This run uses the IHP SG13G2 PDK with a modified .lib file. The gates' delay, capacitance and power values were changed, so the results differ from those of the original IHP SG13G2. The other PDK files (.lef, .gds, wire RC) are unchanged.

--- src/rtl/gmac_init_pkg.sv ---
// Shared constants and types for the MAC power-up configurator.
package gmac_init_pkg;

  // MAC register word addresses
  localparam logic [7:0] CMD_CONFIG    = 8'h02;
  localparam logic [7:0] MAC_0         = 8'h03;
  localparam logic [7:0] MAC_1         = 8'h04;
  localparam logic [7:0] FRM_LENGTH    = 8'h05;
  localparam logic [7:0] TX_IPG_LENGTH = 8'h17;

  // command_config bit that self-clears when the MAC soft reset finishes
  localparam int unsigned SW_RESET_BIT = 13;

  typedef enum logic [2:0] {
    StWait,
    StStep,
    StAcc,
    StNext,
    StDone
  } state_e;

  typedef enum logic {
    OpWr,
    OpRd
  } op_e;

  typedef struct packed {
    op_e         op;
    logic [7:0]  addr;
    logic [31:0] data;
  } step_t;

  function automatic step_t mk_step(op_e op, logic [7:0] addr, logic [31:0] data);
    step_t s;
    s.op   = op;
    s.addr = addr;
    s.data = data;
    return s;
  endfunction

endpackage

--- src/rtl/gmac_init_if.sv ---
// Avalon-MM style control-port bundle between the configurator and the MAC.
interface gmac_init_if;
  logic [7:0]  o_addr;
  logic        o_wr;
  logic        o_rd;
  logic [31:0] o_wr_data;
  logic [31:0] i_rd_data;
  logic        i_wtrq;

  modport master (
    output o_addr,
    output o_wr,
    output o_rd,
    output o_wr_data,
    input  i_rd_data,
    input  i_wtrq
  );

  modport slave (
    input  o_addr,
    input  o_wr,
    input  o_rd,
    input  o_wr_data,
    output i_rd_data,
    output i_wtrq
  );
endinterface

--- src/rtl/gmac_init.sv ---
// Power-up configurator: after reset, waits START_DLY cycles, then runs a fixed
// write/read sequence on the MAC control port and raises o_done.
module gmac_init
  import gmac_init_pkg::*;
#(
  parameter int unsigned START_DLY = 1000,
  parameter logic [47:0] MAC_ADDR  = 48'h00_1C_23_17_4A_CB,
  parameter logic [31:0] FRM_LEN   = 32'd1518,
  parameter logic [31:0] TX_IPG    = 32'd12,
  parameter logic [31:0] CMD_CFG   = 32'h0000_001B,
  parameter int unsigned POLL_MAX  = 1023
) (
  input  logic             clk,
  input  logic             rst_n,
  gmac_init_if.master      bus,
  output logic             o_done,
  output logic             o_err
);

  localparam int unsigned      CNT_W     = (START_DLY > 1) ? $clog2(START_DLY) : 1;
  localparam int unsigned      POLL_W    = (POLL_MAX > 1) ? $clog2(POLL_MAX) : 1;
  localparam logic [CNT_W-1:0] CNT_LAST  = CNT_W'(START_DLY - 1);
  localparam logic [POLL_W-1:0] POLL_LAST = POLL_W'(POLL_MAX - 1);
  localparam logic [2:0]       STEP_POLL = 3'd1;
  localparam logic [2:0]       STEP_LAST = 3'd7;

  state_e              r_state, w_state;
  logic [CNT_W-1:0]    r_cnt, w_cnt;
  logic [2:0]          r_step, w_step;
  logic [POLL_W-1:0]   r_poll, w_poll;
  logic                r_wr, w_wr;
  logic                r_rd, w_rd;
  logic [7:0]          r_addr, w_addr;
  logic [31:0]         r_wr_data, w_wr_data;
  logic                r_done, w_done;
  logic                r_err, w_err;
  step_t               w_tbl;

  // Step table: operation, address and write data for the current step index
  always_comb begin
    unique case (r_step)
      3'd0: w_tbl = mk_step(OpWr, CMD_CONFIG, 32'(1) << SW_RESET_BIT);
      3'd1: w_tbl = mk_step(OpRd, CMD_CONFIG, 32'h0);
      3'd2: w_tbl = mk_step(OpWr, MAC_0,
                            {MAC_ADDR[23:16], MAC_ADDR[31:24], MAC_ADDR[39:32], MAC_ADDR[47:40]});
      3'd3: w_tbl = mk_step(OpWr, MAC_1, {16'h0, MAC_ADDR[7:0], MAC_ADDR[15:8]});
      3'd4: w_tbl = mk_step(OpWr, FRM_LENGTH, FRM_LEN);
      3'd5: w_tbl = mk_step(OpWr, TX_IPG_LENGTH, TX_IPG);
      3'd6: w_tbl = mk_step(OpWr, CMD_CONFIG, CMD_CFG);
      3'd7: w_tbl = mk_step(OpRd, CMD_CONFIG, 32'h0);
      default: w_tbl = mk_step(OpRd, CMD_CONFIG, 32'h0);
    endcase
  end

  // Next-state and registered-output logic for the sequencer
  always_comb begin
    w_state   = r_state;
    w_cnt     = r_cnt;
    w_step    = r_step;
    w_poll    = r_poll;
    w_wr      = r_wr;
    w_rd      = r_rd;
    w_addr    = r_addr;
    w_wr_data = r_wr_data;
    w_done    = r_done;
    w_err     = r_err;

    unique case (r_state)
      StWait: begin
        if (r_cnt == CNT_LAST) begin
          w_state = StStep;
        end else begin
          w_cnt = r_cnt + 1'b1;
        end
      end
      StStep: begin
        w_wr      = (w_tbl.op == OpWr);
        w_rd      = (w_tbl.op == OpRd);
        w_addr    = w_tbl.addr;
        w_wr_data = (w_tbl.op == OpWr) ? w_tbl.data : 32'h0;
        w_state   = StAcc;
      end
      StAcc: begin
        // Outputs are held untouched while the slave stalls
        if (!bus.i_wtrq) begin
          w_wr    = 1'b0;
          w_rd    = 1'b0;
          w_state = StNext;
          if (r_step == STEP_POLL && bus.i_rd_data[SW_RESET_BIT]) begin
            // Soft reset still pending: re-read unless the poll budget is spent
            if (r_poll == POLL_LAST) begin
              w_err  = 1'b1;
              w_step = r_step + 3'd1;
            end else begin
              w_poll = r_poll + 1'b1;
            end
          end else if (r_step == STEP_LAST) begin
            w_state = StDone;
          end else begin
            w_step = r_step + 3'd1;
          end
        end
      end
      StNext: begin
        w_state = StStep;
      end
      StDone: begin
        w_done = 1'b1;
      end
      default: begin
        w_state = StWait;
      end
    endcase
  end

  // State and output registers, cleared asynchronously by rst_n
  always_ff @(posedge clk or negedge rst_n) begin
    if (!rst_n) begin
      r_state   <= StWait;
      r_cnt     <= '0;
      r_step    <= '0;
      r_poll    <= '0;
      r_wr      <= 1'b0;
      r_rd      <= 1'b0;
      r_addr    <= '0;
      r_wr_data <= '0;
      r_done    <= 1'b0;
      r_err     <= 1'b0;
    end else begin
      r_state   <= w_state;
      r_cnt     <= w_cnt;
      r_step    <= w_step;
      r_poll    <= w_poll;
      r_wr      <= w_wr;
      r_rd      <= w_rd;
      r_addr    <= w_addr;
      r_wr_data <= w_wr_data;
      r_done    <= w_done;
      r_err     <= w_err;
    end
  end

  assign bus.o_addr    = r_addr;
  assign bus.o_wr      = r_wr;
  assign bus.o_rd      = r_rd;
  assign bus.o_wr_data = r_wr_data;
  assign o_done        = r_done;
  assign o_err         = r_err;

endmodule

--- src/flat_wrapper.sv ---
// flat-port wrapper written by rule: the top's interface ports become plain ports
module gmac_init_flat import gmac_init_pkg::*;
#(
  parameter int unsigned START_DLY = 1000,
  parameter logic [47:0] MAC_ADDR  = 48'h00_1C_23_17_4A_CB,
  parameter logic [31:0] FRM_LEN   = 32'd1518,
  parameter logic [31:0] TX_IPG    = 32'd12,
  parameter logic [31:0] CMD_CFG   = 32'h0000_001B,
  parameter int unsigned POLL_MAX  = 1023
)
  (clk, rst_n, o_done, o_err, bus_o_addr, bus_o_wr, bus_o_rd, bus_o_wr_data, bus_i_rd_data, bus_i_wtrq);
  gmac_init_if bus_i ();
  input  logic clk;
  input  logic rst_n;
  output logic o_done;
  output logic o_err;
  output wire logic [$bits(bus_i.o_addr)-1:0] bus_o_addr;
  output wire logic [$bits(bus_i.o_wr)-1:0] bus_o_wr;
  output wire logic [$bits(bus_i.o_rd)-1:0] bus_o_rd;
  output wire logic [$bits(bus_i.o_wr_data)-1:0] bus_o_wr_data;
  input wire logic [$bits(bus_i.i_rd_data)-1:0] bus_i_rd_data;
  input wire logic [$bits(bus_i.i_wtrq)-1:0] bus_i_wtrq;
  assign bus_o_addr = bus_i.o_addr;
  assign bus_o_wr = bus_i.o_wr;
  assign bus_o_rd = bus_i.o_rd;
  assign bus_o_wr_data = bus_i.o_wr_data;
  assign bus_i.i_rd_data = bus_i_rd_data;
  assign bus_i.i_wtrq = bus_i_wtrq;
  gmac_init #(.START_DLY(START_DLY), .MAC_ADDR(MAC_ADDR), .FRM_LEN(FRM_LEN), .TX_IPG(TX_IPG), .CMD_CFG(CMD_CFG), .POLL_MAX(POLL_MAX)) u_core (.clk(clk), .rst_n(rst_n), .bus(bus_i), .o_done(o_done), .o_err(o_err));
endmodule
--- config.mk ---
export PLATFORM = ihp-sg13g2
export DESIGN_NAME = gmac_init_flat
export DESIGN_NICKNAME = d
export VERILOG_FILES = /design/src/rtl/gmac_init_pkg.sv /design/src/rtl/gmac_init_if.sv /design/src/rtl/gmac_init.sv /design/src/flat_wrapper.sv
export SDC_FILE = /design/constraint.sdc
export NUM_CORES = 1
export LEC_CHECK = 0
export BUFFER_PORTS_ARGS = -buffer_cell sg13g2_buf_2
export CORE_UTILIZATION = 45
export CTS_CLUSTER_DIAMETER = 200
export DETAILED_ROUTE_END_ITERATION = 8
export LIB_FILES = /design/modified/sg13g2_stdcell_typ_1p20V_25C.lib
export PLACE_DENSITY = 0.75
export SLEW_MARGIN = 20
export SYNTH_ARGS = -nofsm -noshare
export SYNTH_HDL_FRONTEND = slang
export SYNTH_SLANG_ARGS = --single-unit
export TNS_END_PERCENT = 1
--- constraint.sdc ---
create_clock -name clk -period 3.1 [get_ports clk]
set_input_delay 0.465 -clock clk [delete_from_list [all_inputs] [get_ports clk]]
set_output_delay 0.465 -clock clk [all_outputs]
set_load 0.005 [all_outputs]
--- ihp-sg13g2_excerpts/config.mk ---
# Excerpt of ihp-sg13g2/config.mk
# A value set with ?= is a default, which the design's own settings replace.
export DONT_USE_CELLS += \
sg13g2_lgcp_1 \
sg13g2_sighold \
sg13g2_slgcp_1 \
sg13g2_dfrbp_2
export MIN_ROUTING_LAYER    ?= Metal2
export MAX_ROUTING_LAYER    ?= Metal5
--- ihp-sg13g2_excerpts/tech.lef ---
# Excerpt of ihp-sg13g2/lef/sg13g2_tech.lef
LAYER Metal1
  TYPE ROUTING ;
  DIRECTION HORIZONTAL ;
  PITCH 0.42 ;
  WIDTH 0.16 ;
END Metal1
LAYER Metal2
  TYPE ROUTING ;
  DIRECTION VERTICAL ;
  PITCH 0.48 ;
  WIDTH 0.20 ;
END Metal2
LAYER Metal3
  TYPE ROUTING ;
  DIRECTION HORIZONTAL ;
  PITCH 0.42 ;
  WIDTH 0.20 ;
END Metal3
LAYER Metal4
  TYPE ROUTING ;
  DIRECTION VERTICAL ;
  PITCH 0.48 ;
  WIDTH 0.20 ;
END Metal4
LAYER Metal5
  TYPE ROUTING ;
  DIRECTION HORIZONTAL ;
  PITCH 0.42 ;
  WIDTH 0.20 ;
END Metal5
# Excerpt of ihp-sg13g2/lef/sg13g2_stdcell.lef
SITE CoreSite
  CLASS CORE ;
  SIZE 0.48 BY 3.78 ;
END CoreSite
--- ihp-sg13g2_excerpts/setRC.tcl ---
# Excerpt of ihp-sg13g2/setRC.tcl
# kohm/um and pF/um, for estimates until the routed wires are extracted.
set_layer_rc -layer Metal2 -resistance 2.53519E-03 -capacitance 1.69121E-04
set_layer_rc -layer Metal3 -resistance 1.54329E-03 -capacitance 1.82832E-04
set_layer_rc -layer Metal4 -resistance 6.31424E-04 -capacitance 1.66454E-04
set_layer_rc -layer Metal5 -resistance 6.84051E-04 -capacitance 8.57431E-05
set_wire_rc -signal -resistance 2.07259E-03 -capacitance 1.73072E-04
set_wire_rc -clock -resistance 2.48603E-03 -capacitance 1.44812E-04
--- ihp-sg13g2_excerpts/modified/cells.lib ---
/* modified .lib (not the original values) */
/* Excerpt of the modified library that the flow read. It holds, for a selection of cell families,
   the type with the most total area after synthesis. Some cells of the worst setup path after
   layout are included. Delay tables are given for some arcs of that path, cut to the rows and
   columns near its slews and loads. Further tables are examples, with their first few index points
   only. Everything else is left out. */
/* /design/modified/sg13g2_stdcell_typ_1p20V_25C.lib (modified) */
library (sg13g2_stdcell_typ_1p20V_25C) {
  delay_model : table_lookup;
  capacitive_load_unit (1,pf);
  leakage_power_unit : "1pW";
  time_unit : "1ns";
  voltage_unit : "1V";
  nom_voltage : 1.2;
  power_lut_template (POWER_7x7ds1) {
    variable_1 : input_transition_time;
    variable_2 : total_output_net_capacitance;
  }
  lu_table_template (TIMING_DELAY_7x7ds1) {
    variable_1 : input_net_transition;
    variable_2 : total_output_net_capacitance;
  }
  power_lut_template (passive_POWER_7x1ds1) {
    variable_1 : input_transition_time;
  }
  cell (sg13g2_a21o_1) {
    area : 12.7008;
    cell_leakage_power : 117.139;
    pin (X) {
      direction : "output";
      function : "((A1*A2)+B1)";
      max_capacitance : 0.3;
      timing () {
        related_pin : "A1";
        timing_sense : positive_unate;
        timing_type : combinational;
        cell_rise (TIMING_DELAY_7x7ds1) {
          index_1 ("0.0186, 0.0966");
          index_2 ("0.001, 0.0234");
          values ( \
            "0.116307, 0.218102", \
            "0.167966, 0.269941" \
          );
        }
      }
    }
    pin (A1) {
      direction : "input";
      capacitance : 0.0025817;
    }
    pin (A2) {
      direction : "input";
      capacitance : 0.00266697;
    }
    pin (B1) {
      direction : "input";
      capacitance : 0.00250005;
    }
  }
  cell (sg13g2_and4_1) {
    area : 14.5152;
    cell_leakage_power : 100.26;
    pin (X) {
      direction : "output";
      function : "(A*B*C*D)";
      max_capacitance : 0.3;
      timing () {
        related_pin : "A";
        timing_sense : positive_unate;
        timing_type : combinational;
        cell_rise (TIMING_DELAY_7x7ds1) {
          index_1 ("0.0186, 0.0966, 0.174");
          index_2 ("0.001, 0.0234");
          values ( \
            "0.105818, 0.182885", \
            "0.13379, 0.211494", \
            "0.156635, 0.235192" \
          );
        }
      }
    }
    pin (A) {
      direction : "input";
      capacitance : 0.00277263;
    }
    pin (B) {
      direction : "input";
      capacitance : 0.00292007;
    }
    pin (C) {
      direction : "input";
      capacitance : 0.00291469;
    }
    pin (D) {
      direction : "input";
      capacitance : 0.00292401;
    }
  }
  cell (sg13g2_buf_1) {
    area : 7.2576;
    cell_leakage_power : 73.9124;
    pin (X) {
      direction : "output";
      function : "A";
      max_capacitance : 0.3;
      timing () {
        related_pin : "A";
        timing_sense : positive_unate;
        timing_type : combinational;
        cell_fall (TIMING_DELAY_7x7ds1) {
          index_1 ("0.0966, 0.174, 0.3294");
          index_2 ("0.0234, 0.039");
          values ( \
            "0.136451, 0.170002", \
            "0.156925, 0.190581", \
            "0.186805, 0.22037" \
          );
        }
      }
      internal_power () {
        related_pin : "A";
        rise_power (POWER_7x7ds1) {
          index_1 ("0.0186, 0.0966");
          index_2 ("0.001, 0.0234");
          values ( \
            "0.0068573, 0.0073493", \
            "0.00653166, 0.00693493" \
          );
        }
      }
    }
    pin (A) {
      direction : "input";
      capacitance : 0.00233129;
    }
  }
  cell (sg13g2_dfrbpq_1) {
    area : 48.9888;
    cell_leakage_power : 352.256;
    pin (Q) {
      direction : "output";
      function : "IQ";
      max_capacitance : 0.3;
      timing () {
        related_pin : "CLK";
        timing_sense : non_unate;
        timing_type : rising_edge;
        cell_fall (TIMING_DELAY_7x7ds1) {
          index_1 ("0.0186, 0.0966");
          index_2 ("0.0234, 0.039");
          values ( \
            "0.198662, 0.231544", \
            "0.23451, 0.267523" \
          );
        }
      }
    }
    pin (CLK) {
      direction : "input";
      capacitance : 0.00368367;
      internal_power () {
        rise_power (passive_POWER_7x1ds1) {
          index_1 ("0.0186, 0.0966");
          values ( \
            "0.0079537, 0.00767556" \
          );
        }
      }
    }
    pin (D) {
      direction : "input";
      capacitance : 0.00188809;
    }
    pin (RESET_B) {
      direction : "input";
      capacitance : 0.00676526;
    }
    ff (IQ,IQN) {
      clear : "RESET_B'";
      clocked_on : "CLK";
      next_state : "D";
    }
  }
  cell (sg13g2_inv_1) {
    area : 5.4432;
    cell_leakage_power : 40.9521;
    pin (Y) {
      direction : "output";
      function : "!(A)";
      max_capacitance : 0.3;
      timing () {
        related_pin : "A";
        timing_sense : negative_unate;
        timing_type : combinational;
        cell_rise (TIMING_DELAY_7x7ds1) {
          index_1 ("0.0186, 0.0966");
          index_2 ("0.001, 0.0234");
          values ( \
            "0.0246776, 0.101876", \
            "0.0478001, 0.152855" \
          );
        }
      }
    }
    pin (A) {
      direction : "input";
      capacitance : 0.00252336;
    }
  }
  cell (sg13g2_mux2_1) {
    area : 18.144;
    cell_leakage_power : 211.852;
    pin (X) {
      direction : "output";
      function : "(!S*A0)+(S*A1)";
      max_capacitance : 0.3;
      timing () {
        related_pin : "A0";
        timing_sense : positive_unate;
        timing_type : combinational;
        cell_rise (TIMING_DELAY_7x7ds1) {
          index_1 ("0.0186, 0.0966");
          index_2 ("0.001, 0.0234, 0.039");
          values ( \
            "0.0699862, 0.132546, 0.171869", \
            "0.101446, 0.1643, 0.203709" \
          );
        }
      }
    }
    pin (A0) {
      direction : "input";
      capacitance : 0.00275274;
    }
    pin (A1) {
      direction : "input";
      capacitance : 0.00285576;
    }
    pin (S) {
      direction : "input";
      capacitance : 0.00499981;
    }
  }
  cell (sg13g2_nand2_1) {
    area : 7.2576;
    cell_leakage_power : 46.31;
    pin (Y) {
      direction : "output";
      function : "!(A*B)";
      max_capacitance : 0.3;
    }
    pin (A) {
      direction : "input";
      capacitance : 0.00366513;
    }
    pin (B) {
      direction : "input";
      capacitance : 0.00378221;
    }
  }
  cell (sg13g2_nand3_1) {
    area : 9.072;
    pin (Y) {
      direction : "output";
      function : "!(A*B*C)";
      max_capacitance : 0.3;
      timing () {
        related_pin : "A";
        timing_sense : negative_unate;
        timing_type : combinational;
        cell_fall (TIMING_DELAY_7x7ds1) {
          index_1 ("0.0186, 0.0966, 0.174");
          index_2 ("0.0234, 0.039");
          values ( \
            "0.149602, 0.226844", \
            "0.180177, 0.257859", \
            "0.209433, 0.288652" \
          );
        }
      }
    }
    pin (A) {
      direction : "input";
      capacitance : 0.00365731;
    }
    pin (B) {
      direction : "input";
      capacitance : 0.00382205;
    }
    pin (C) {
      direction : "input";
      capacitance : 0.00378355;
    }
  }
  cell (sg13g2_nor3_1) {
    area : 9.072;
    cell_leakage_power : 71.3131;
    pin (Y) {
      direction : "output";
      function : "!(A+B+C)";
      max_capacitance : 0.3;
      timing () {
        related_pin : "A";
        timing_sense : negative_unate;
        timing_type : combinational;
        cell_rise (TIMING_DELAY_7x7ds1) {
          index_1 ("0.0186, 0.0966, 0.174");
          index_2 ("0.001, 0.0234, 0.039");
          values ( \
            "0.0729283, 0.261822, 0.391535", \
            "0.097223, 0.287835, 0.417954", \
            "0.111977, 0.308449, 0.438772" \
          );
        }
      }
    }
    pin (A) {
      direction : "input";
      capacitance : 0.00379383;
    }
    pin (B) {
      direction : "input";
      capacitance : 0.00380805;
    }
    pin (C) {
      direction : "input";
      capacitance : 0.00365244;
    }
  }
  cell (sg13g2_o21ai_1) {
    area : 9.072;
    cell_leakage_power : 105.111;
    pin (Y) {
      direction : "output";
      function : "!((A1+A2)*B1)";
      max_capacitance : 0.3;
      timing () {
        related_pin : "A1";
        timing_sense : negative_unate;
        timing_type : combinational;
        cell_rise (TIMING_DELAY_7x7ds1) {
          index_1 ("0.0186, 0.0966, 0.174, 0.3294");
          index_2 ("0.001, 0.0234, 0.039");
          values ( \
            "0.070852, 0.237045, 0.350843", \
            "0.101069, 0.271394, 0.385492", \
            "0.120717, 0.300791, 0.415307", \
            "0.148591, 0.354592, 0.473916" \
          );
        }
      }
    }
    pin (A1) {
      direction : "input";
      capacitance : 0.00343898;
    }
    pin (A2) {
      direction : "input";
      capacitance : 0.00340741;
    }
    pin (B1) {
      direction : "input";
      capacitance : 0.00327382;
    }
  }
  cell (sg13g2_or2_1) {
    area : 9.072;
    cell_leakage_power : 60.8944;
    pin (X) {
      direction : "output";
      function : "(A+B)";
      max_capacitance : 0.3;
      timing () {
        related_pin : "A";
        timing_sense : positive_unate;
        timing_type : combinational;
        cell_rise (TIMING_DELAY_7x7ds1) {
          index_1 ("0.0186, 0.0966");
          index_2 ("0.001, 0.0234");
          values ( \
            "0.0715857, 0.155373", \
            "0.118784, 0.203236" \
          );
        }
      }
    }
    pin (A) {
      direction : "input";
      capacitance : 0.00303656;
    }
    pin (B) {
      direction : "input";
      capacitance : 0.00282546;
    }
  }
  cell (sg13g2_tielo) {
    area : 7.2576;
    cell_leakage_power : 28.924;
    pin (L_LO) {
      direction : "output";
      function : "0";
    }
  }
  cell (sg13g2_xor2_1) {
    area : 14.5152;
    cell_leakage_power : 90.5603;
    pin (X) {
      direction : "output";
      function : "(A^B)";
      max_capacitance : 0.3;
      timing () {
        related_pin : "A";
        timing_sense : non_unate;
        timing_type : combinational;
        cell_rise (TIMING_DELAY_7x7ds1) {
          index_1 ("0.0186, 0.0966, 0.174");
          index_2 ("0.001, 0.0234, 0.039");
          values ( \
            "0.060488, 0.196387, 0.289464", \
            "0.0899598, 0.23048, 0.32386", \
            "0.107996, 0.259179, 0.35334" \
          );
        }
      }
      internal_power () {
        related_pin : "B";
        rise_power (POWER_7x7ds1) {
          index_1 ("0.0186, 0.0966");
          index_2 ("0.001, 0.0234, 0.039");
          values ( \
            "0.00808949, 0.00761283, 0.00736641", \
            "0.00729617, 0.00723297, 0.00707375" \
          );
        }
      }
    }
    pin (A) {
      direction : "input";
      capacitance : 0.00505584;
    }
    pin (B) {
      direction : "input";
      capacitance : 0.00451934;
    }
  }
}
The following results are with the modified .lib, not the original.
## The excerpt's cells in the synthesized netlist

Instances and area:

| cell type | number | area of all instances (um^2) |
|---|---|---|
| dfrbpq_1 | 45 | 2204.5 |
| buf_1 | 32 | 232.2 |
| xor2_1 | 11 | 159.7 |
| nand2_1 | 18 | 130.6 |
| nor3_1 | 13 | 117.9 |
| a21o_1 | 9 | 114.3 |
| mux2_1 | 6 | 108.9 |
| o21ai_1 | 9 | 81.6 |
| inv_1 | 12 | 65.3 |
| nand3_1 | 7 | 63.5 |
| and4_1 | 3 | 43.5 |
| or2_1 | 2 | 18.1 |
| tielo | 1 | 7.3 |
| types not in the excerpt (15) | 62 | 615.0 |
| all cells | 230 | 3962.6 |

## Cell delays on the worst setup path of the routed design

Loads are pin plus wire capacitance. Wire resistance can move a delay away from a plain table lookup.

- Path type: flip-flop to flip-flop
- Launch clock arrival: 0.2232 ns

Arc by arc:

| cell type | arc | edge in and out | wire delay to the input (ns) | input slew (ns) | load (pF) | cell delay (ns) |
|---|---|---|---|---|---|---|
| dfrbpq_1 | CLK to Q | rise to fall | 0.0000 | 0.0471 | 0.0286 | 0.2227 |
| inv_1 | A to Y | fall to rise | 0.0001 | 0.0887 | 0.0130 | 0.1001 |
| nand3_1 | A to Y | rise to fall | 0.0001 | 0.0852 | 0.0330 | 0.2230 |
| buf_1 | A to X | fall to fall | 0.0003 | 0.2415 | 0.0355 | 0.1956 |
| buf_1 | A to X | fall to fall | 0.0007 | 0.1122 | 0.0331 | 0.1612 |
| buf_1 | A to X | fall to fall | 0.0002 | 0.1042 | 0.0371 | 0.1677 |
| o21ai_1 | A1 to Y | fall to rise | 0.0005 | 0.1156 | 0.0024 | 0.1170 |

- Arrival time: 1.4125 ns
- Data required time: 3.2039 ns
- Setup slack: 1.7914 ns

The following results are with the modified .lib, not the original.
==> metrics.md <==
| Metric | Value |
|---|---|
| Post-synth cell types | 28 |
| Diodes inserted | 0 |
| Total CTS buffers | 9 |
| Row Count | 24 |
| Final nets | 306 |
| Post-CTS sizing | 0 |
| Maximum number of pins on one net before global-route repair | 9 |
| VDD IR-drop max | 2.77 mV |
| Max-cap violations | 0 |
| Hold-fix buffers, CTS | 0 |
| Total grt overflow | 0 |
| Fraction of layout cells with a size suffix above 1 | 17.6% |
| Fill count | 488 |
| Crit end category | register |
| Vias | 1545 |
| Outcome | finished, final reports clean |
| Max-slew violation count | 0 |
| CTS tree | built |
| Initial antenna violation count | 0 |
| Yosys top cell by area | dfrbpq_1 |
| Top cells by area, synth | dfrbpq_1 (56%), buf_1 (5.9%), xor2_1 (4.0%), nand2_1 (3.3%), nor3_1 (3.0%) |
| Avg Inst Size Synth | 17.2 sq um |
| Initial Util | 46.9% |
| Final ANT Viol Nets | 0 |
| Share of the synthesized area in the top cell type | 55.6% |
| Clock root buffer | buf_4 |
| Ports | 79 |
| Area grow syn2layout | 11.3% |
| Yosys reg bits | 45 |
| Post-route minimum period | 1310 ps |
| Total GRT Usage | 5.44% |
| Avg WL per Cell | 22.4 um |
| PD cells | 382 mW/mm^2 |
| Core outline area | 0.00845 sq mm |
| DRC | 0 |
| Starting DRT DRC Count | 80 |
| RSZ-0062 raised after global routing | no |
| Final Hold Vio Count | 0 |
| Critical path type | register to register |
| Pre-antenna DRT Iters | 4 |
| Chip width | 129 um |
| First-pass GRT wire length | 9910 um |
| TritonCTS Sinks | 45 |
| Part of the cycle the worst path needs | 42.2% |
| CP arrival | 1410 ps |
| Worst Tran Pin Value | 280 ps |
| Synth top cells by count | dfrbpq_1 (45), buf_1 (32), nand2_1 (18), nor2_1 (13), nor3_1 (13) |
| Max frequency | 764 MHz |
| Placer Congestion | 0.506 |
| Number of buffers inserted by port buffering | 34 |
| Die area | 0.0166 sq mm |
| Htree depth | 3 |
| LEAKAGE | 145 nW |
| Worst skew pair latency | 220 ps |
| Tap cells | 0 |
| Worst Path Required | 3200 ps |
| Class of the worst hold path | register to register |
| Routed Wire Length | 6100 um |
| Crit path launch type | register |
| Clock Skew | 3.54 ps |
| Main synth FF type | dfrbpq_1 |
| CTS max path bufs | 2 |
| Worst Path Max Fanout | 8 |
| Ys Warns | 1 |
| Vias per Instance | 5.68 |
| Post-Synthesis Cells | 230 |
| Setup bufs post-CTS | 0 |
| Top-count cell post-synth | dfrbpq_1 |
| Vias in the first global route | 1647 |
| Final setup fails | 0 |
| Synthesized area | 0.00396 sq mm |
| Final HPWL from detailed placement | 4710 um |
| Setup_tns | 0 ps |
| Register area share after synthesis | 55.6% |
| Reg clk slew, reported paths | 50 ps |
| DIE HEIGHT | 129 um |
| Power Total | 1.68 mW |
| Slew HR | 88.8% |
| Max-fanout violation count | 0 |
==> logic make-up after synthesis <==
group / synth area share [%]
and+or+nand+nor: 19.9
DFF: 55.6
buffers and inverters: 7.88
AOI/OAI and AO/OA: 7.78
xor gates and xnor gates: 5.86
muxes: 2.75
other: 0.183
==> worst max-delay path: stages (launching register included) <==
cell	delay, ps
dfrbpq_1	220
inv_1	100
nand3_1	220
buf_1	200
buf_1	160
buf_1	170
o21ai_1	120
==> layout by cell type (no fill, tap or decap), types with 2 or more instances in the layout <==
cell / Yosys / layout
nor4_1: 7 / 7
a21o_1: 9 / 9
inv_1: 12 / 12
xor2_1: 11 / 11
a22oi_1: 2 / 2
mux2_1: 6 / 6
buf_1: 32 / 17
nand3_1: 7 / 7
nor3_1: 13 / 13
nand4_1: 2 / 2
and4_1: 3 / 3
buf_4: 1 / 12
nor2_1: 13 / 13
a21oi_1: 10 / 10
nor2b_1: 4 / 4
buf_2: 0 / 34
or2_1: 2 / 2
and2_1: 4 / 4
tielo: 1 / 13
o21ai_1: 9 / 9
xnor2_1: 5 / 5
dfrbpq_1: 45 / 45
nand2_1: 18 / 18
nand2b_1: 9 / 9
==> registers in the layout, indices dropped and copies added, names as in the netlist <==
name                  count
u_core.r_poll            10
u_core.bus.o_addr         4
u_core.r_state            3
u_core.bus.o_rd           1
u_core.bus.o_wr_data     11
u_core.o_done             1
u_core.r_step             3
u_core.r_cnt             10
u_core.bus.o_wr           1
u_core.o_err              1
==> path summary, 6_finish.rpt <==
path                                            end         startpoint  slack (ps)  depth (start not counted)
max                         u_core.bus.o_wr_data[1]  u_core.r_state[1]        1790                          6
max in group asynchronous  u_core.bus.o_wr_data[13]              rst_n        2020                          3
min                                u_core.r_poll[9]   u_core.r_poll[9]         270                          1
min in group asynchronous           u_core.r_cnt[3]              rst_n         460                          1
max reg2reg                 u_core.bus.o_wr_data[1]  u_core.r_state[1]        1790                          6
min reg2reg                        u_core.r_poll[9]   u_core.r_poll[9]         270                          1
==> metal layers <==
layer / routed length, um / global-route usage (%) / share of wire, %
Metal2: 3250 / 14.0 / 53
Metal3: 2750 / 8.36 / 45
Metal4: 99 / 0.0575 / 1.6
Metal5: 0 / 0 / 0
==> where the power goes <==
group,internal [mW],switching (mW)
clock,0.170,0.146
combinational,0.249,0.272
sequential,0.749,0.0984
total,1.17,0.517
==> stage by stage <==
step                      util [%]  cell area (sq um)  std cells  hold slack [ps]  setup WS (ps)
after CTS                     52.2               4410        272              272           1790
after global placement        50.1               4230        260              257           1620
after global routing          52.2               4410        272              285           1650
final                         52.2               4410        272              268           1790
after floorplan                  -               4050        242              247           1860
after detailed placement      50.1               4230        260              260           1580
==> cell type report <==
cell class	count	area [sq um]	area share, %
clock buffers	12	174	3.95
inverters	12	65.3	1.48
multi-input cells	139	1440	32.6
flip-flops and latches	45	2200	50.0
tie cells	13	94.3	2.14
repair buffers	51	432	9.79
No activity file was read; power rests on OpenSTA's default activity.
